**src/rtl/decode_dga_pfifo_ctl_pkg.sv**
```systemverilog
`default_nettype none
// ---------------------------------------------------------------------------
// decode_dga_pkg
// Shared types and constants for the DECODE panel FIFO controller.
// Revision: 1.0
// ---------------------------------------------------------------------------
package decode_dga_pkg;

  typedef enum logic [1:0] {
    W_IDLE = 2'd0,
    W_CMD  = 2'd1,
    W_STS  = 2'd2
  } wr_state_e;

  typedef enum logic [1:0] {
    R_IDLE  = 2'd0,
    R_PULSE = 2'd1,
    R_WAIT  = 2'd2
  } rd_state_e;

  // Upper nibble written with a status insert; bit 7 marks status entries.
  localparam logic [3:0] STS_TAG = 4'b1000;

  localparam int PFIFO_DEPTH = 13;

endpackage
`default_nettype wire

```
**src/rtl/decode_dga_pfifo_ctl_if.sv**
```systemverilog
`default_nettype none
// ---------------------------------------------------------------------------
// decode_dga_pfifo_ctl_if
// Command/status/read handshake and FIFO-side signals of the panel FIFO
// controller. master = IDB/POW/panel side, slave = controller.
// Revision: 1.0
// ---------------------------------------------------------------------------
interface decode_dga_pfifo_ctl_if;
  logic       LDPANCN;
  logic [7:0] IDBI_7_0;
  logic       STSRQN;
  logic [3:0] STS_3_0;
  logic       STSACK;
  logic       RMMN;
  logic       CLRFLGN;
  logic       FWE;
  logic [7:0] FDI_7_0;
  logic       FRE;
  logic [4:0] CNT_4_0;
  logic       EMPN;
  logic       FULN;
  logic       OVFN;

  modport master (
    output LDPANCN, IDBI_7_0, STSRQN, STS_3_0, RMMN, CLRFLGN,
    input  STSACK, FWE, FDI_7_0, FRE, CNT_4_0, EMPN, FULN, OVFN
  );

  modport slave (
    input  LDPANCN, IDBI_7_0, STSRQN, STS_3_0, RMMN, CLRFLGN,
    output STSACK, FWE, FDI_7_0, FRE, CNT_4_0, EMPN, FULN, OVFN
  );
endinterface
`default_nettype wire

```
**src/rtl/decode_dga_fall_det.sv**
```systemverilog
`default_nettype none
// ---------------------------------------------------------------------------
// decode_dga_fall_det
// Optional two-flop synchronizer followed by a registered falling-edge
// detector. fall_o is high in the cycle the (synchronized) level is 0 while
// the previously sampled level was 1. Flops reset to 1 (idle-high strobes).
// Revision: 1.0
// ---------------------------------------------------------------------------
module decode_dga_fall_det #(
  parameter bit SYNC_EN = 1'b0
) (
  input  logic CLK,
  input  logic CLEAR,
  input  logic sig_i,
  output logic lvl_o,
  output logic fall_o
);

  logic sig_cur;
  logic prev_q;

  generate
    if (SYNC_EN) begin : g_sync
      logic s1_q;
      logic s2_q;
      // Two-flop synchronizer for a strobe from an unrelated clock domain.
      always_ff @(posedge CLK or negedge CLEAR) begin
        if (!CLEAR) begin
          s1_q <= 1'b1;
          s2_q <= 1'b1;
        end else begin
          s1_q <= sig_i;
          s2_q <= s1_q;
        end
      end
      assign sig_cur = s2_q;
    end else begin : g_nosync
      assign sig_cur = sig_i;
    end
  endgenerate

  // Remember the last sampled level for edge detection.
  always_ff @(posedge CLK or negedge CLEAR) begin
    if (!CLEAR) prev_q <= 1'b1;
    else        prev_q <= sig_cur;
  end

  assign lvl_o  = sig_cur;
  assign fall_o = prev_q & ~sig_cur;

endmodule
`default_nettype wire

```
**src/rtl/decode_dga_pfifo_ctl.sv**
```systemverilog
`default_nettype none
// ---------------------------------------------------------------------------
// decode_dga_pfifo_ctl
// Panel FIFO controller: arbitrates command loads against status inserts,
// sequences reads, and owns occupancy count and EMPN/FULN/OVFN flags.
// Build option: PFIFO_RMM_SYNC_EN - synchronize RMMN (two flops) before edge
// detection, adding two cycles of read latency.
// Revision: 1.0
// ---------------------------------------------------------------------------
module decode_dga_pfifo_ctl
  import decode_dga_pkg::*;
#(
  parameter int DEPTH = PFIFO_DEPTH
) (
  input  logic                    CLK,
  input  logic                    CLEAR,
  decode_dga_pfifo_ctl_if.slave   bus
);

  localparam logic [4:0] DEPTH_C = 5'(DEPTH);

`ifdef PFIFO_RMM_SYNC_EN
  localparam bit RMM_SYNC = 1'b1;
`else
  localparam bit RMM_SYNC = 1'b0;
`endif

  wr_state_e  wr_q;
  rd_state_e  rd_q;
  logic       fwe_q;
  logic       fre_q;
  logic       stsack_q;
  logic [7:0] fdi_q;
  logic       ovfn_q;
  logic       arm_q;
  logic [4:0] cnt_q;
  logic [4:0] cnt_d;

  logic       cmd_fall;
  logic       cmd_lvl_unused;
  logic       rmm_fall;
  logic       rmm_lvl;
  logic       wr_full;

  decode_dga_fall_det #(.SYNC_EN(1'b0)) u_cmd_det (
    .CLK    (CLK),
    .CLEAR  (CLEAR),
    .sig_i  (bus.LDPANCN),
    .lvl_o  (cmd_lvl_unused),
    .fall_o (cmd_fall)
  );

  decode_dga_fall_det #(.SYNC_EN(RMM_SYNC)) u_rmm_det (
    .CLK    (CLK),
    .CLEAR  (CLEAR),
    .sig_i  (bus.RMMN),
    .lvl_o  (rmm_lvl),
    .fall_o (rmm_fall)
  );

  // A write issued last cycle is not yet in cnt_q; count it so back-to-back
  // writes can never push the occupancy past DEPTH. Reads are ignored here.
  assign wr_full = ((cnt_q + 5'(fwe_q)) >= DEPTH_C);

  // Write FSM: command falls always win, status inserts only from idle.
  always_ff @(posedge CLK or negedge CLEAR) begin
    if (!CLEAR) begin
      wr_q     <= W_IDLE;
      fwe_q    <= 1'b0;
      stsack_q <= 1'b0;
      fdi_q    <= 8'h00;
      ovfn_q   <= 1'b1;
      arm_q    <= 1'b1;
    end else begin
      fwe_q    <= 1'b0;
      stsack_q <= 1'b0;
      if (!bus.CLRFLGN) ovfn_q <= 1'b1;
      if (bus.STSRQN)   arm_q  <= 1'b1;
      if (cmd_fall) begin
        wr_q <= W_CMD;
        if (wr_full) begin
          ovfn_q <= 1'b0;
        end else begin
          fwe_q <= 1'b1;
          fdi_q <= bus.IDBI_7_0;
        end
      end else if (wr_q == W_IDLE && !bus.STSRQN && arm_q && !wr_full) begin
        wr_q     <= W_STS;
        fwe_q    <= 1'b1;
        stsack_q <= 1'b1;
        fdi_q    <= {STS_TAG, bus.STS_3_0};
        arm_q    <= 1'b0;
      end else begin
        wr_q <= W_IDLE;
      end
    end
  end

  // Read FSM: one FRE per RMMN low period; empty reads are silently ignored.
  always_ff @(posedge CLK or negedge CLEAR) begin
    if (!CLEAR) begin
      rd_q  <= R_IDLE;
      fre_q <= 1'b0;
    end else begin
      fre_q <= 1'b0;
      case (rd_q)
        R_IDLE: begin
          if (rmm_fall && cnt_q != 5'd0) begin
            rd_q  <= R_PULSE;
            fre_q <= 1'b1;
          end
        end
        R_PULSE: rd_q <= R_WAIT;
        R_WAIT:  if (rmm_lvl) rd_q <= R_IDLE;
        default: rd_q <= R_IDLE;
      endcase
    end
  end

  // Occupancy follows the issued pulses; simultaneous write and read cancel.
  always_comb begin
    cnt_d = cnt_q;
    if (fwe_q && !fre_q)      cnt_d = cnt_q + 5'd1;
    else if (fre_q && !fwe_q) cnt_d = cnt_q - 5'd1;
  end

  // Occupancy register.
  always_ff @(posedge CLK or negedge CLEAR) begin
    if (!CLEAR) cnt_q <= 5'd0;
    else        cnt_q <= cnt_d;
  end

  assign bus.FWE     = fwe_q;
  assign bus.FDI_7_0 = fdi_q;
  assign bus.FRE     = fre_q;
  assign bus.STSACK  = stsack_q;
  assign bus.CNT_4_0 = cnt_q;
  assign bus.EMPN    = (cnt_q != 5'd0);
  assign bus.FULN    = (cnt_q != DEPTH_C);
  assign bus.OVFN    = ovfn_q;

endmodule
`default_nettype wire

```
**src/flat_wrapper.sv**
```systemverilog
// flat-port wrapper written by rule: the top's interface ports become plain ports
module decode_dga_pfifo_ctl_flat import decode_dga_pkg::*;
#(
  parameter int DEPTH = PFIFO_DEPTH
)
  (CLK, CLEAR, bus_LDPANCN, bus_IDBI_7_0, bus_STSRQN, bus_STS_3_0, bus_RMMN, bus_CLRFLGN, bus_STSACK, bus_FWE, bus_FDI_7_0, bus_FRE, bus_CNT_4_0, bus_EMPN, bus_FULN, bus_OVFN);
  decode_dga_pfifo_ctl_if bus_i ();
  input  logic CLK;
  input  logic CLEAR;
  input wire logic [$bits(bus_i.LDPANCN)-1:0] bus_LDPANCN;
  input wire logic [$bits(bus_i.IDBI_7_0)-1:0] bus_IDBI_7_0;
  input wire logic [$bits(bus_i.STSRQN)-1:0] bus_STSRQN;
  input wire logic [$bits(bus_i.STS_3_0)-1:0] bus_STS_3_0;
  input wire logic [$bits(bus_i.RMMN)-1:0] bus_RMMN;
  input wire logic [$bits(bus_i.CLRFLGN)-1:0] bus_CLRFLGN;
  output wire logic [$bits(bus_i.STSACK)-1:0] bus_STSACK;
  output wire logic [$bits(bus_i.FWE)-1:0] bus_FWE;
  output wire logic [$bits(bus_i.FDI_7_0)-1:0] bus_FDI_7_0;
  output wire logic [$bits(bus_i.FRE)-1:0] bus_FRE;
  output wire logic [$bits(bus_i.CNT_4_0)-1:0] bus_CNT_4_0;
  output wire logic [$bits(bus_i.EMPN)-1:0] bus_EMPN;
  output wire logic [$bits(bus_i.FULN)-1:0] bus_FULN;
  output wire logic [$bits(bus_i.OVFN)-1:0] bus_OVFN;
  assign bus_i.LDPANCN = bus_LDPANCN;
  assign bus_i.IDBI_7_0 = bus_IDBI_7_0;
  assign bus_i.STSRQN = bus_STSRQN;
  assign bus_i.STS_3_0 = bus_STS_3_0;
  assign bus_i.RMMN = bus_RMMN;
  assign bus_i.CLRFLGN = bus_CLRFLGN;
  assign bus_STSACK = bus_i.STSACK;
  assign bus_FWE = bus_i.FWE;
  assign bus_FDI_7_0 = bus_i.FDI_7_0;
  assign bus_FRE = bus_i.FRE;
  assign bus_CNT_4_0 = bus_i.CNT_4_0;
  assign bus_EMPN = bus_i.EMPN;
  assign bus_FULN = bus_i.FULN;
  assign bus_OVFN = bus_i.OVFN;
  decode_dga_pfifo_ctl #(.DEPTH(DEPTH)) u_core (.CLK(CLK), .CLEAR(CLEAR), .bus(bus_i));
endmodule
```
**config.mk**
```make
export PLATFORM = ihp-sg13g2
export DESIGN_NAME = decode_dga_pfifo_ctl_flat
export DESIGN_NICKNAME = d
export VERILOG_FILES = /design/src/rtl/decode_dga_pfifo_ctl_pkg.sv /design/src/rtl/decode_dga_pfifo_ctl_if.sv /design/src/rtl/decode_dga_fall_det.sv /design/src/rtl/decode_dga_pfifo_ctl.sv /design/src/flat_wrapper.sv
export SDC_FILE = /design/constraint.sdc
export NUM_CORES = 1
export LEC_CHECK = 0
export BUFFER_PORTS_ARGS = -buffer_cell sg13g2_buf_2
export CAP_MARGIN = 20
export CORE_AREA = 22 22 98 101
export DETAILED_ROUTE_END_ITERATION = 8
export DIE_AREA = 0 0 120 123
export HOLD_SLACK_MARGIN = 0.15
export PLACE_DENSITY_LB_ADDON = 0.05
export SLEW_MARGIN = 10
export SYNTH_ARGS = -nofsm -noshare
export SYNTH_HDL_FRONTEND = slang
export SYNTH_SLANG_ARGS = --single-unit
```
**constraint.sdc**
```tcl
create_clock -name CLK -period 1.25 [get_ports CLK]
set_input_delay 0.125 -clock CLK [delete_from_list [all_inputs] [get_ports CLK]]
set_output_delay 0.125 -clock CLK [all_outputs]
set_load 0.02 [all_outputs]
```
# Word level (Yosys, flattened, before mapping)
# Cells that the tools add are included.
dict set report totals {
  in_bits 18
  register_bits 24
  ram_bits 0
  n_memories 0
  latchBits 0
  romBits 0
  wordCells 64
  output_inout_bits 19
}
dict set report classes {
  bitwise 4
  n_lt_le_gt_ge 1
  n_shift 0
  n_mux 22
  n_reduce_logical 17
  n_addsub 3
  n_mul 0
  div 0
  n_eq_ne 6
}
# op n
set ops {}
lappend ops {{2-to-1 mux 8 bit} 3}
lappend ops {{2-to-1 mux 1 bit} 12}
lappend ops {{2-to-1 mux 5 bit} 2}
lappend ops {{2-to-1 mux 2 bit} 4}
lappend ops {{logical AND 1 bit} 6}
lappend ops {{one-hot mux 2 bit (3 select lines)} 1}
lappend ops {{adder 5 x 1 -> 5 bit} 1}
lappend ops {{adder 5 x 1 -> 5 bit, second input constant} 1}
lappend ops {{>= comparator 5 x 4 -> 1 bit, second input constant} 1}
lappend ops {{inequality test 5 x 4 -> 1 bit, second input constant} 1}
lappend ops {{nonzero test 5 bit} 1}
lappend ops {{subtractor 5 x 1 -> 5 bit, second input constant} 1}
lappend ops {{zero test 1 bit} 4}
lappend ops {{zero test 2 bit} 2}
lappend ops {{inequality test 2 bit, second input constant} 2}
lappend ops {{AND reduction 2 bit} 2}
lappend ops {{nonzero test 2 bit} 2}
lappend ops {{AND 1 bit} 2}
lappend ops {{equality test 2 x 1 -> 1 bit, second input constant} 1}
lappend ops {{equality test 2 bit, second input constant} 1}
lappend ops {{inequality test 2 x 1 -> 1 bit, second input constant} 1}
lappend ops {{NOT 1 bit} 2}

# Depth between registers and ports, before layout
# Gate-level depths: netlist (run 1).
dict set report depth {
  ltp_word 6
  mapped_depth 7
  depth_no_buf 4
}

# By module
# A second synthesis (run 1) with hierarchy kept.
dict set report unflattened {
  hier_cells 117
  hier_area_um2 2097.2
}
# mod seq_area_each_um2 area_each_um2 instances cells_per_inst
set modules_own_cells {}
lappend modules_own_cells {decode_dga_pfifo_ctl 1028.8 1952.0 1 109}
lappend modules_own_cells {decode_dga_fall_det 49.0 72.6 2 4}

# Worst setup path before layout (run 1)
# Ideal clock, no wire load.
dict set report synth_path {
  kind {register to register}
  from {register u_core.cnt_q[0], in the netlist u_core.bus.CNT_4_0[0]}
  to {register u_core.fdi_q[0], in the netlist u_core.bus.FDI_7_0[0]}
  t_required_ps 1128
  t_arrival_ps 875
  path_buffers 3
  setup_time_ps 122
  stages_incl_launch_ff 8
  setup_slack_ps 252
  synth_period_minus_slack_ps 998
  cell_sequence {dfrbpq_1 -> buf_8 -> and4_1 -> a221oi_1 -> buf_4 -> buf_16 -> o21ai_1 -> o21ai_1}
}
dict set report synth_between {
  elab_chain_len 6
  word_cells_on_any_way 7
  classes_between {add/sub (1); order compare (1); eq/ne (1); reduce/logical (4)}
}
# element line_no
set synth_rtl {}
lappend synth_rtl {{start: declaration} decode_dga_pfifo_ctl.sv:36} ;# logic [4:0] cnt_q;
lappend synth_rtl {{start signal: assignment} decode_dga_pfifo_ctl.sv:130} ;# else cnt_q <= cnt_d;
lappend synth_rtl {{adder 5 x 1 -> 5 bit *} decode_dga_pfifo_ctl.sv:63} ;# assign wr_full = ((cnt_q + 5'(fwe_q)) >= DEPTH_C);
lappend synth_rtl {{>= comparator 5 x 4 -> 1 bit *} decode_dga_pfifo_ctl.sv:63}
lappend synth_rtl {{zero test 1 bit} decode_dga_pfifo_ctl.sv:87} ;# end else if (wr_q == W_IDLE && !bus.STSRQN && arm_q && !wr_full) begin
lappend synth_rtl {{logical AND 1 bit} decode_dga_pfifo_ctl.sv:87}
lappend synth_rtl {{nonzero test 2 bit (no line)} --}
lappend synth_rtl {{AND reduction 2 bit (no line) *} --}
lappend synth_rtl {{end signal: assignment} decode_dga_pfifo_ctl.sv:85} ;# fdi_q <= bus.IDBI_7_0;
lappend synth_rtl {{end signal: assignment} decode_dga_pfifo_ctl.sv:91} ;# fdi_q <= {STS_TAG, bus.STS_3_0};
lappend synth_rtl {{end: declaration} decode_dga_pfifo_ctl.sv:33} ;# logic [7:0] fdi_q;
# Every way passes the cells marked *; elsewhere a longest branch is shown, timed or not.
# A chain may end at the register's enable or synchronous reset.

# Worst setup path in the final report (run 1)
dict set report layout_path {
  from {input bus_LDPANCN}
  to {register u_core.fdi_q[6], in the netlist u_core.bus.FDI_7_0[6]}
}
dict set report layout_between {
  elab_chain_len 4
  word_cells_on_any_way 6
  classes_between {eq/ne (1); mux (1); bitwise (2); reduce/logical (2)}
}
# element line_no
set layout_rtl {}
lappend layout_rtl {{start: declaration} flat_wrapper.sv:10} ;# input wire logic [$bits(bus_i.LDPANCN)-1:0] bus_LDPANCN;
lappend layout_rtl {{NOT 1 bit *} decode_dga_fall_det.sv:49} ;# assign fall_o = prev_q & ~sig_cur;
lappend layout_rtl {{AND 1 bit *} decode_dga_fall_det.sv:49}
lappend layout_rtl {{inequality test 2 bit (no line) or nonzero test 2 bit (tied branches)} --}
lappend layout_rtl {{AND reduction 2 bit (no line)} --}
# Marked as above.

==> results_dict.tcl, run 1 <==
set metrics [dict create \
    crit-reg2reg-capture "u_core.bus.FDI_7_0[1]" \
    metal4RoutedLength_um 5 \
    clock_path_buffers 2 \
    vias 836 \
    metal3_wirelength_mm 1.74 \
    drt_iter0_markers 15 \
    worstMarginPinSlew_ns 0.307 \
    reg2regPathDepth 6 \
    syn_inst 97 \
    critical-path-max-stage-delay_ns 0.36 \
    drt_first_pass_iters 2 \
    grt_setup_unrepaired "no" \
    clock_latency_ns 0.19 \
    worst_path_max_delay_cell "dlygate4sd3_1" \
    core-area_um2 5730 \
    combPwrFrac_pct 32.8 \
    critical_path_peak_fanout 6 \
    final_core_util_pct 44.1 \
    fp-row-count 20 \
    max_cap_viol_count 0 \
    multi_input_logic_area_um2 651 \
    leading_cell_types_in_the_layout_fill_and_taps_excluded "buf_2 (37), dfrbpq_1 (23), o21ai_1 (14), dlygate4sd3_1 (14), inv_1 (10)" \
    placement.cell_area_um2 2220 \
    die_x_um 120 \
    post_synth_num_cell_types 28 \
    globalplace.congestion 0.526 \
    register_area_um2 1130 \
    finalHoldViolCount 0 \
    finish.net_count 177 \
    first_global_vias 921 \
    post_route_design_area_um2 2530 \
    run_status "completed" \
    final_common_cell "buf_2" \
    worstPathArrival_ns 1.14 \
    tapcell.inserted 0 \
    layout.filler_cells 356 \
    fp.dieArea_um2 14800 \
    report.final.slew_viol_count 0 \
    synthesis.nets 115 \
    synth_seq_cells 23 \
    timing_worst_setup_path_type "in -> reg" \
    grt_first_pass_wirelength_mm 5.72 \
    setup-tns-final_ns 0 \
    final_layout_size_suffix_gt1_share_pct 29.1 \
    mappedNetlistArea_um2 1920 \
    grt_max_degree 9 \
    final_setup_violations 0 \
    routed_via_density 5.29 \
    share_of_the_synthesized_netlist_area_taken_by_xor_and_xnor_gates_pct 3.78 \
    signed_area_change_from_the_synthesized_netlist_to_the_final_layout_pct 31.8 \
    fmax_mhz 931 \
    tot_pwr_uw 2720 \
    initial_utilization_pct 33.4 \
    ios 37 \
    endpoint_kind "flop" \
    r2r_setup_slack_ns 0.19 \
    cts_max_level 2 \
    max_fanout_violation_count 0 \
    portBuffers 36 \
    totalWireLength_mm 3.76 \
    power.internal_uw 1930 \
    detail_route.wl_per_cell_um 23.8 \
    clock_sink_count 23 \
    holdCritStartpoint "bus_STS_3_0[2]" \
    tritoncts.num_buffers 5 \
    synthMuxAreaShare_pct 1.89 \
    ant_nets 0 \
    postSynthAreaPerCell_um2 19.8 \
    worst_ir_drop_vdd_mv 5.85 \
    wl_metal2_mm 2.01 \
    critical_path.startpoint_type "primary input" \
    tritoncts "done" \
    cellPowerDensity_nw_per_um2 1080 \
    whs_endpoint "u_core.bus.FDI_7_0[2]" \
    synth-compound-area-share_pct 10.7 \
    required_ns 1.32 \
    yosysWarnings 1 \
    largest_family_of_logic_cells_by_synthesized_area "simple AND/OR/NAND/NOR gates" \
    grt_overflow_total 0 \
    clkPwrFrac_pct 11.5 \
    antenna_found_initial 0 \
    cts.clk_slew.worst_paths_ns 0.05 \
    maxSlewHeadroom_pct 87.7 \
    synth_simple_gate_area_share_pct 17.6 \
    antenna-diode-count 0 \
    crit_top_cell "nor2_1" \
    period_share_pct 86.0 \
    whs_path_depth 3 \
    drc 0 \
    finalClockSkew_ns 0.00323 \
    share_seq_of_total_power_pct 55.7 \
    sequential_share_of_the_synthesized_area_pct 58.8 \
    die_h_um 123 \
    total_switching_power_uw 786 \
    cts-root-buf "buf_4" \
    place_hpwl_mm 2.90 \
    power.share.switching_pct 28.9 \
    timing.critical_path.cells "dlygate4sd3_1 > buf_2 > nor2_1 > nor2_1 > nor2_2 > o21ai_1" \
    min-delay-path-class "in -> reg" \
    leakage_uw 0.215 \
    track_usage_pct 3.67 \
    worstReg2RegStart "u_core.bus.CNT_4_0[1]" \
    fin_crit_ns 1.07 \
]
[final cells by class]
cell class              instances  area share [%]
flip-flops and latches         23            44.6
clock inverters                 1           0.215
multi-input cells              61            25.8
clock buffers                   5            2.87
repair buffers                 59            24.6
inverters                       9            1.94
[cell usage after synthesis, drive strengths merged]
library cell / n / share of area, %
nor2: 7 / 2.8
nand3: 2 / 0.95
xor2: 3 / 2.3
and4: 1 / 0.76
dfrbpq: 23 / 59
a221oi: 1 / 0.76
nor4: 2 / 2.3
xnor2: 2 / 1.5
nand4: 1 / 0.57
inv: 9 / 2.6
nand3b: 3 / 2.0
o21ai: 14 / 6.6
or4: 1 / 0.76
a21oi: 1 / 0.47
buf: 4 / 4.7
and2: 3 / 1.4
nor3: 1 / 0.47
nor2b: 5 / 2.6
nand2b: 2 / 0.95
mux2: 2 / 1.9
or2: 2 / 0.95
nand2: 3 / 1.1
a22oi: 5 / 2.8
[sequential cells by signal, indices dropped and copies added, names as in the netlist]
| signal | cells |
|---|---|
| u_core.bus.FDI_7_0 | 8 |
| u_core.u_rmm_det.prev_q | 1 |
| u_core.u_cmd_det.prev_q | 1 |
| u_core.arm_q | 1 |
| u_core.bus.OVFN | 1 |
| u_core.rd_q | 2 |
| u_core.bus.FWE | 1 |
| u_core.bus.STSACK | 1 |
| u_core.bus.FRE | 1 |
| u_core.wr_q | 1 |
| u_core.bus.CNT_4_0 | 5 |
[per-layer routing]
metal | vias to the layer above | track usage, % | share of wire (%)
Metal5 | - | 0 | 0
Metal4 | 0 | 0 | 0.13
Metal3 | 2 | 6.31 | 46
Metal2 | 361 | 8.57 | 53
Metal1 | 473 | - | -
[worst max-delay path: cells and delay by family]
kind	cells	cell delay, ns
buffers and inverters	2	0.45
and+or+nand+nor	3	0.46
AOI/OAI and AO/OA	1	0.10
[logic make-up after synthesis]
kind of cell | after synthesis
flops | 23
xor+xnor | 5
mux | 2
simple gates | 33
compound gates | 21
buf+inv | 13
[power groups by stage]
| stage | logic (µW) | registers (µW) | clock network, µW |
|---|---|---|---|
| finish | 891 | 1520 | 313 |
| detailed placement | 873 | 1530 | 0 |
| floorplan | 566 | 1630 | 0 |
| global placement | 874 | 1530 | 0 |
| global route | 987 | 1550 | 343 |
| CTS | 904 | 1520 | 323 |
[how the worst max path moves through the flow]
stage | startpoint | end | slack [ns] | depth (start not counted)
detailed placement | u_core.bus.CNT_4_0[1] | u_core.bus.FDI_7_0[3] | 0.14 | 6
finish | bus_LDPANCN | u_core.bus.FDI_7_0[6] | 0.18 | 6
global placement | u_core.bus.CNT_4_0[2] | u_core.bus.FDI_7_0[6] | 0.17 | 6
CTS | u_core.bus.CNT_4_0[2] | u_core.bus.FDI_7_0[6] | 0.14 | 6
global route | u_core.bus.CNT_4_0[2] | u_core.bus.FDI_7_0[1] | 0.05 | 6
floorplan | u_core.bus.CNT_4_0[0] | u_core.bus.FDI_7_0[0] | 0.25 | 7
[metrics by stage]
stage / instances / hold slack, ns / setup WS, ns
2_1_floorplan: 97 / 0.176 / 0.252
3_3_place_gp: 138 / 0.247 / 0.171
3_5_place_dp: 138 / 0.247 / 0.142
4_1_cts: 158 / 0.150 / 0.141
5_1_grt: 158 / 0.151 / 0.0527
6_report: 158 / 0.150 / 0.176
[timing repair]
item / CTS / global route
setup buffers: 0 / 0
endpoints found under the setup margin: 0 / 3
hold endpoints to repair: 13 / 0
hold buffers: 14 / 0
gates resized for setup: 0 / 1
Power figures use the tool's default switching activity.
==> inputs of run 2 (changes only) <==
- clock period: 1.25 -> 0.9 ns (I/O delays scaled with it)
==> results_dict.tcl, run 2 (synthesized netlist as in run 1, its figures left out) <==
set metrics [dict create \
    run_status "finished, violations left" \
    violations "negative setup slack" \
    final_common_cell "buf_2" \
    ios 37 \
    globalplace.congestion 0.514 \
    largest_register_ff_count 8 \
    tritoncts.num_buffers 5 \
    cts.hold.buffers_added 17 \
    cellPowerDensity_nw_per_um2 1490 \
    fin_crit_ns 0.964 \
    fp-row-count 20 \
    grt_max_degree 9 \
    critical_path_peak_fanout 3 \
    finalHoldViolCount 0 \
    detail_route.wl_per_cell_um 23.2 \
    drt_iter0_markers 40 \
    track_usage_pct 4.18 \
    max_cap_viol_count 0 \
    max_fanout_violation_count 0 \
    finish.net_count 201 \
    vias 936 \
    maxSlewHeadroom_pct 88.8 \
    tot_pwr_uw 4210 \
    ant_nets 0 \
    clock_latency_ns 0.19 \
    tritoncts "done" \
    fp.dieArea_um2 14800 \
    required_ns 0.81 \
    grt_setup_unrepaired "yes" \
    worstPathArrival_ns 0.87 \
    grt_overflow_total 0 \
    totalWireLength_mm 4.28 \
    die_h_um 123 \
    period_share_pct 107 \
    tapcell.inserted 0 \
    drc 0 \
    routed_via_density 5.09 \
    clock_sink_count 23 \
    antenna-diode-count 0 \
    cts-root-buf "buf_4" \
    place_hpwl_mm 3.21 \
    report.final.slew_viol_count 0 \
    leakage_uw 0.201 \
    min-delay-path-class "in -> reg" \
    fmax_mhz 1040 \
    final_layout_size_suffix_gt1_share_pct 33.2 \
    dpl.cell_count 152 \
    core-area_um2 5730 \
    post-route-worst-setup-slack_ns -0.0639 \
    worstMarginPinSlew_ns 0.282 \
    cts_max_level 2 \
    critical_path.startpoint_type "flop" \
    initial_utilization_pct 33.4 \
    portBuffers 36 \
    clock_path_buffers 2 \
    final_setup_violations 9 \
    die_x_um 120 \
    endpoint_kind "output port" \
    grt_first_pass_wirelength_mm 6.69 \
    signed_area_change_from_the_synthesized_netlist_to_the_final_layout_pct 47.6 \
    worst_ir_drop_vdd_mv 8.79 \
    setup-tns-final_ns -0.260 \
    layoutNonFillerInstCount 184 \
    antenna_found_initial 0 \
    finalClockSkew_ns 0.00729 \
    leading_cell_types_in_the_layout_fill_and_taps_excluded "buf_2 (41), buf_1 (23), dlygate4sd3_1 (17), dfrbpq_1 (17), o21ai_1 (14)" \
    drt_first_pass_iters 4 \
    first_global_vias 1021 \
    cts.clk_slew.worst_paths_ns 0.05 \
    timing_worst_setup_path_type "reg -> out" \
]
-- run 2: cell count changes in the layout (fill, tap and decap cells not counted), moves of 3 or more --
cell,change
dfrbpq_2,+6
buf_1,+15
buf_8,+4
buf_2,+4
dlygate4sd3_1,+3
dfrbpq_1,-6
-- run 2: worst max-delay path, cell delays in order (launching register included) --
cell      delay [ns]
dfrbpq_2        0.20
buf_8           0.08
or2_1           0.11
or4_1           0.19
buf_8           0.10
-- run 2: report_power, final --
| part | internal [µW] | switching (µW) |
|---|---|---|
| sequential | 1930 | 156 |
| combinational | 849 | 809 |
| clock | 233 | 229 |
| total | 3020 | 1190 |
-- run 2: timing repair --
item	4_1_cts	5_1_grt
endpoints found under the hold margin	17	1
gates resized for setup	10	2
endpoints found under the setup margin	16	19
setup buffers	7	3
pin swaps	5	2
-- run 2: worst paths after layout --
kind / start / end / slack, ns / depth (start not counted)
worst min register to register: u_core.rd_q[0] / u_core.rd_q[1] / 0.29 / 2
min in group asynchronous: CLEAR / u_core.u_cmd_det.prev_q / 0.49 / 2
max in group asynchronous: CLEAR / u_core.rd_q[0] / 0.21 / 3
worst max-delay path: u_core.bus.CNT_4_0[3] / bus_EMPN / -0.06 / 4
worst min-delay path: bus_LDPANCN / u_core.wr_q[0] / 0.15 / 3
worst max register to register: u_core.bus.FWE / u_core.bus.FDI_7_0[7] / -0.05 / 6
-- run 2: cell type report --
class                           instances  area (µm²)
Timing Repair Buffer                   83         896
Clock buffer                            7        87.1
Sequential cell                        23        1140
Clock inverter                          1        5.44
Fill cell                             343        2900
Multi-Input combinational cell         61         655
Inverter                                9        49.0
-- run 2: routing by layer --
layer,wire (µm),up-vias,global-route usage [%]
Metal5,0,-,0
Metal4,35,0,0
Metal3,1840,11,6.26
Metal2,2400,402,11.0
Metal1,-,523,-
-- run 2: metrics by stage --
step	hold slack, ns	setup slack [ns]	utilization [%]	cell area, µm²
after global routing	0.148	-0.142	49.4	2830
after detailed placement	0.215	-0.0867	41.0	2350
after CTS	0.140	-0.119	49.3	2830
final	0.147	-0.0639	49.4	2830
after global placement	0.208	-0.0376	41.0	2350
after floorplan	0.141	-0.0493	-	1920
==> inputs of run 3 (changes only) <==
- CORE_AREA: 22 22 98 101 -> 18 18 94 97
- DIE_AREA: 0 0 120 123 -> 0 0 112 115
==> results_dict.tcl, run 3 (synthesized netlist as in run 1, its figures left out) <==
set metrics [dict create \
    run_status "finished, violations left" \
    violations "negative setup slack" \
    critical_path.startpoint_type "flop" \
    worstReg2RegStart "u_core.bus.CNT_4_0[2]" \
    groute.layer.metal4.usage_pct 0 \
    vias 924 \
    worstMarginPinSlew_ns 0.293 \
    ios 37 \
    grt.metal2_usage_pct 12.3 \
    crit-reg2reg-capture "u_core.bus.FDI_7_0[2]" \
    portBuffers 36 \
    endpoint_kind "flop" \
    wl_metal2_mm 2.36 \
    whs_path_depth 5 \
    cellPowerDensity_nw_per_um2 1540 \
    whs_endpoint "u_core.bus.STSACK" \
    r2r_setup_slack_ns -0.11 \
    place_hpwl_mm 3.00 \
    tritoncts "done" \
    post_route_design_area_um2 2960 \
    cts.clk_slew.worst_paths_ns 0.05 \
    worst_ir_drop_vdd_mv 20.2 \
    min-delay-path-class "in -> reg" \
    grt_max_degree 9 \
    drt_first_pass_iters 4 \
    fp-row-count 20 \
    tapcell.inserted 0 \
    first_global_vias 1050 \
    leakage_uw 0.194 \
    finalHoldViolCount 0 \
    fmax_mhz 988 \
    required_ns 0.96 \
    critical_path_peak_fanout 7 \
    tritoncts.num_buffers 5 \
    tot_pwr_uw 4540 \
    report.final.slew_viol_count 0 \
    max_fanout_violation_count 0 \
    metal4RoutedLength_um 26 \
    clock_sink_count 23 \
    cts-root-buf "buf_4" \
    clock_path_buffers 2 \
    cts_max_level 2 \
    largest_register_ff_count 8 \
    maxSlewHeadroom_pct 88.3 \
    globalplace.congestion 0.524 \
    placement.cell_area_um2 2330 \
    post-route-worst-setup-slack_ns -0.112 \
    fin_crit_ns 1.01 \
    finish.net_count 205 \
    final_layout_size_suffix_gt1_share_pct 37.2 \
    grt_first_pass_wirelength_mm 6.44 \
    grt_setup_unrepaired "yes" \
    timing_worst_setup_path_type "reg -> reg" \
    antenna-diode-count 0 \
    signed_area_change_from_the_synthesized_netlist_to_the_final_layout_pct 54.2 \
    final_setup_violations 14 \
    fp.dieArea_um2 12900 \
    detail_route.wl_per_cell_um 22.0 \
    drt_iter0_markers 45 \
    routed_via_density 4.91 \
    leading_cell_types_in_the_layout_fill_and_taps_excluded "buf_2 (43), buf_1 (19), dfrbpq_1 (19)" \
    antenna_found_initial 0 \
    core-area_um2 5700 \
    drc 0 \
    ant_nets 0 \
    clock_latency_ns 0.19 \
    metal3_wirelength_mm 1.76 \
    die_h_um 115 \
    period_share_pct 112 \
    grt.busiest_layer "Metal2" \
    totalWireLength_mm 4.15 \
    die_x_um 112 \
    grt_overflow_total 0 \
    final_common_cell "buf_2" \
    grt.metal3_usage_pct 7.19 \
    initial_utilization_pct 33.7 \
    reg2regPathDepth 7 \
    worstPathArrival_ns 1.08 \
    track_usage_pct 4.70 \
    finalClockSkew_ns 0.00496 \
    holdCritStartpoint "bus_STSRQN" \
    max_cap_viol_count 0 \
]
## run 3: cell types whose count changed in the layout (fill, tap and decap cells not counted), sizes merged
cell         before  now
buf              73   76
dlygate4sd3      17   18
## run 3: final cells by class
cell class	instances	area [µm²]
fill	327	2740
sequential	23	1130
timing repair buffer	87	1010
multi-input combinational	61	671
clock buffer	7	87.1
inverter	9	49.0
clock inverter	1	5.44
## run 3: metal layers
layer | vias to the layer above | share of wire [%]
Metal1 | 529 | -
Metal2 | 389 | 57
Metal3 | 6 | 42
Metal4 | 0 | 0.63
Metal5 | - | 0
## run 3: metrics by stage
step / instances / setup TNS, ns / setup WS [ns] / util [%] / hold WS, ns
4_1_cts: 185 / -1.02 / -0.107 / 49.9 / 0.212
5_1_grt: 188 / -2.51 / -0.206 / 51.9 / 0.275
2_1_floorplan: 97 / -0.248 / -0.0493 / - / 0.141
3_5_place_dp: 152 / -0.516 / -0.0776 / 41.0 / 0.215
3_3_place_gp: 152 / -0.168 / -0.0336 / 41.0 / 0.210
6_report: 188 / -1.11 / -0.112 / 51.9 / 0.278
## run 3: repair_timing
action / CTS / global route
setup endpoints to repair: 13 / 18
endpoints found under the hold margin: 18 / 0
pin swaps: 5 / 6
setup buffers: 7 / 7
gates resized for setup: 16 / 16
hold buffers: 18 / 0
## run 3: worst max-delay path, stage by stage, from the launching register on
cell and delay (ns):
dfrbpq_2 0.20, buf_8 0.08, and2_1 0.08, a221oi_1 0.14
buf_4 0.18, buf_8 0.09, o21ai_1 0.07, o21ai_1 0.05
## run 3: worst max path at each step
stage | start | to | slack (ns) | depth (start not counted)
3_3_place_gp | u_core.bus.FWE | u_core.bus.FDI_7_0[0] | -0.03 | 6
2_1_floorplan | u_core.bus.CNT_4_0[0] | u_core.bus.FDI_7_0[0] | -0.05 | 7
3_5_place_dp | u_core.bus.CNT_4_0[4] | u_core.bus.FDI_7_0[2] | -0.08 | 7
6_report | u_core.bus.CNT_4_0[2] | u_core.bus.FDI_7_0[2] | -0.11 | 7
4_1_cts | u_core.bus.CNT_4_0[3] | bus_EMPN | -0.11 | 4
5_1_grt | u_core.bus.CNT_4_0[2] | u_core.bus.FDI_7_0[2] | -0.21 | 7
## run 3: report_power, final
part / internal, µW / total [µW] / switching [µW]
combinational: 1130 / 2000 / 870
clock: 233 / 458 / 225
sequential: 1930 / 2080 / 152
total: 3290 / 4540 / 1250
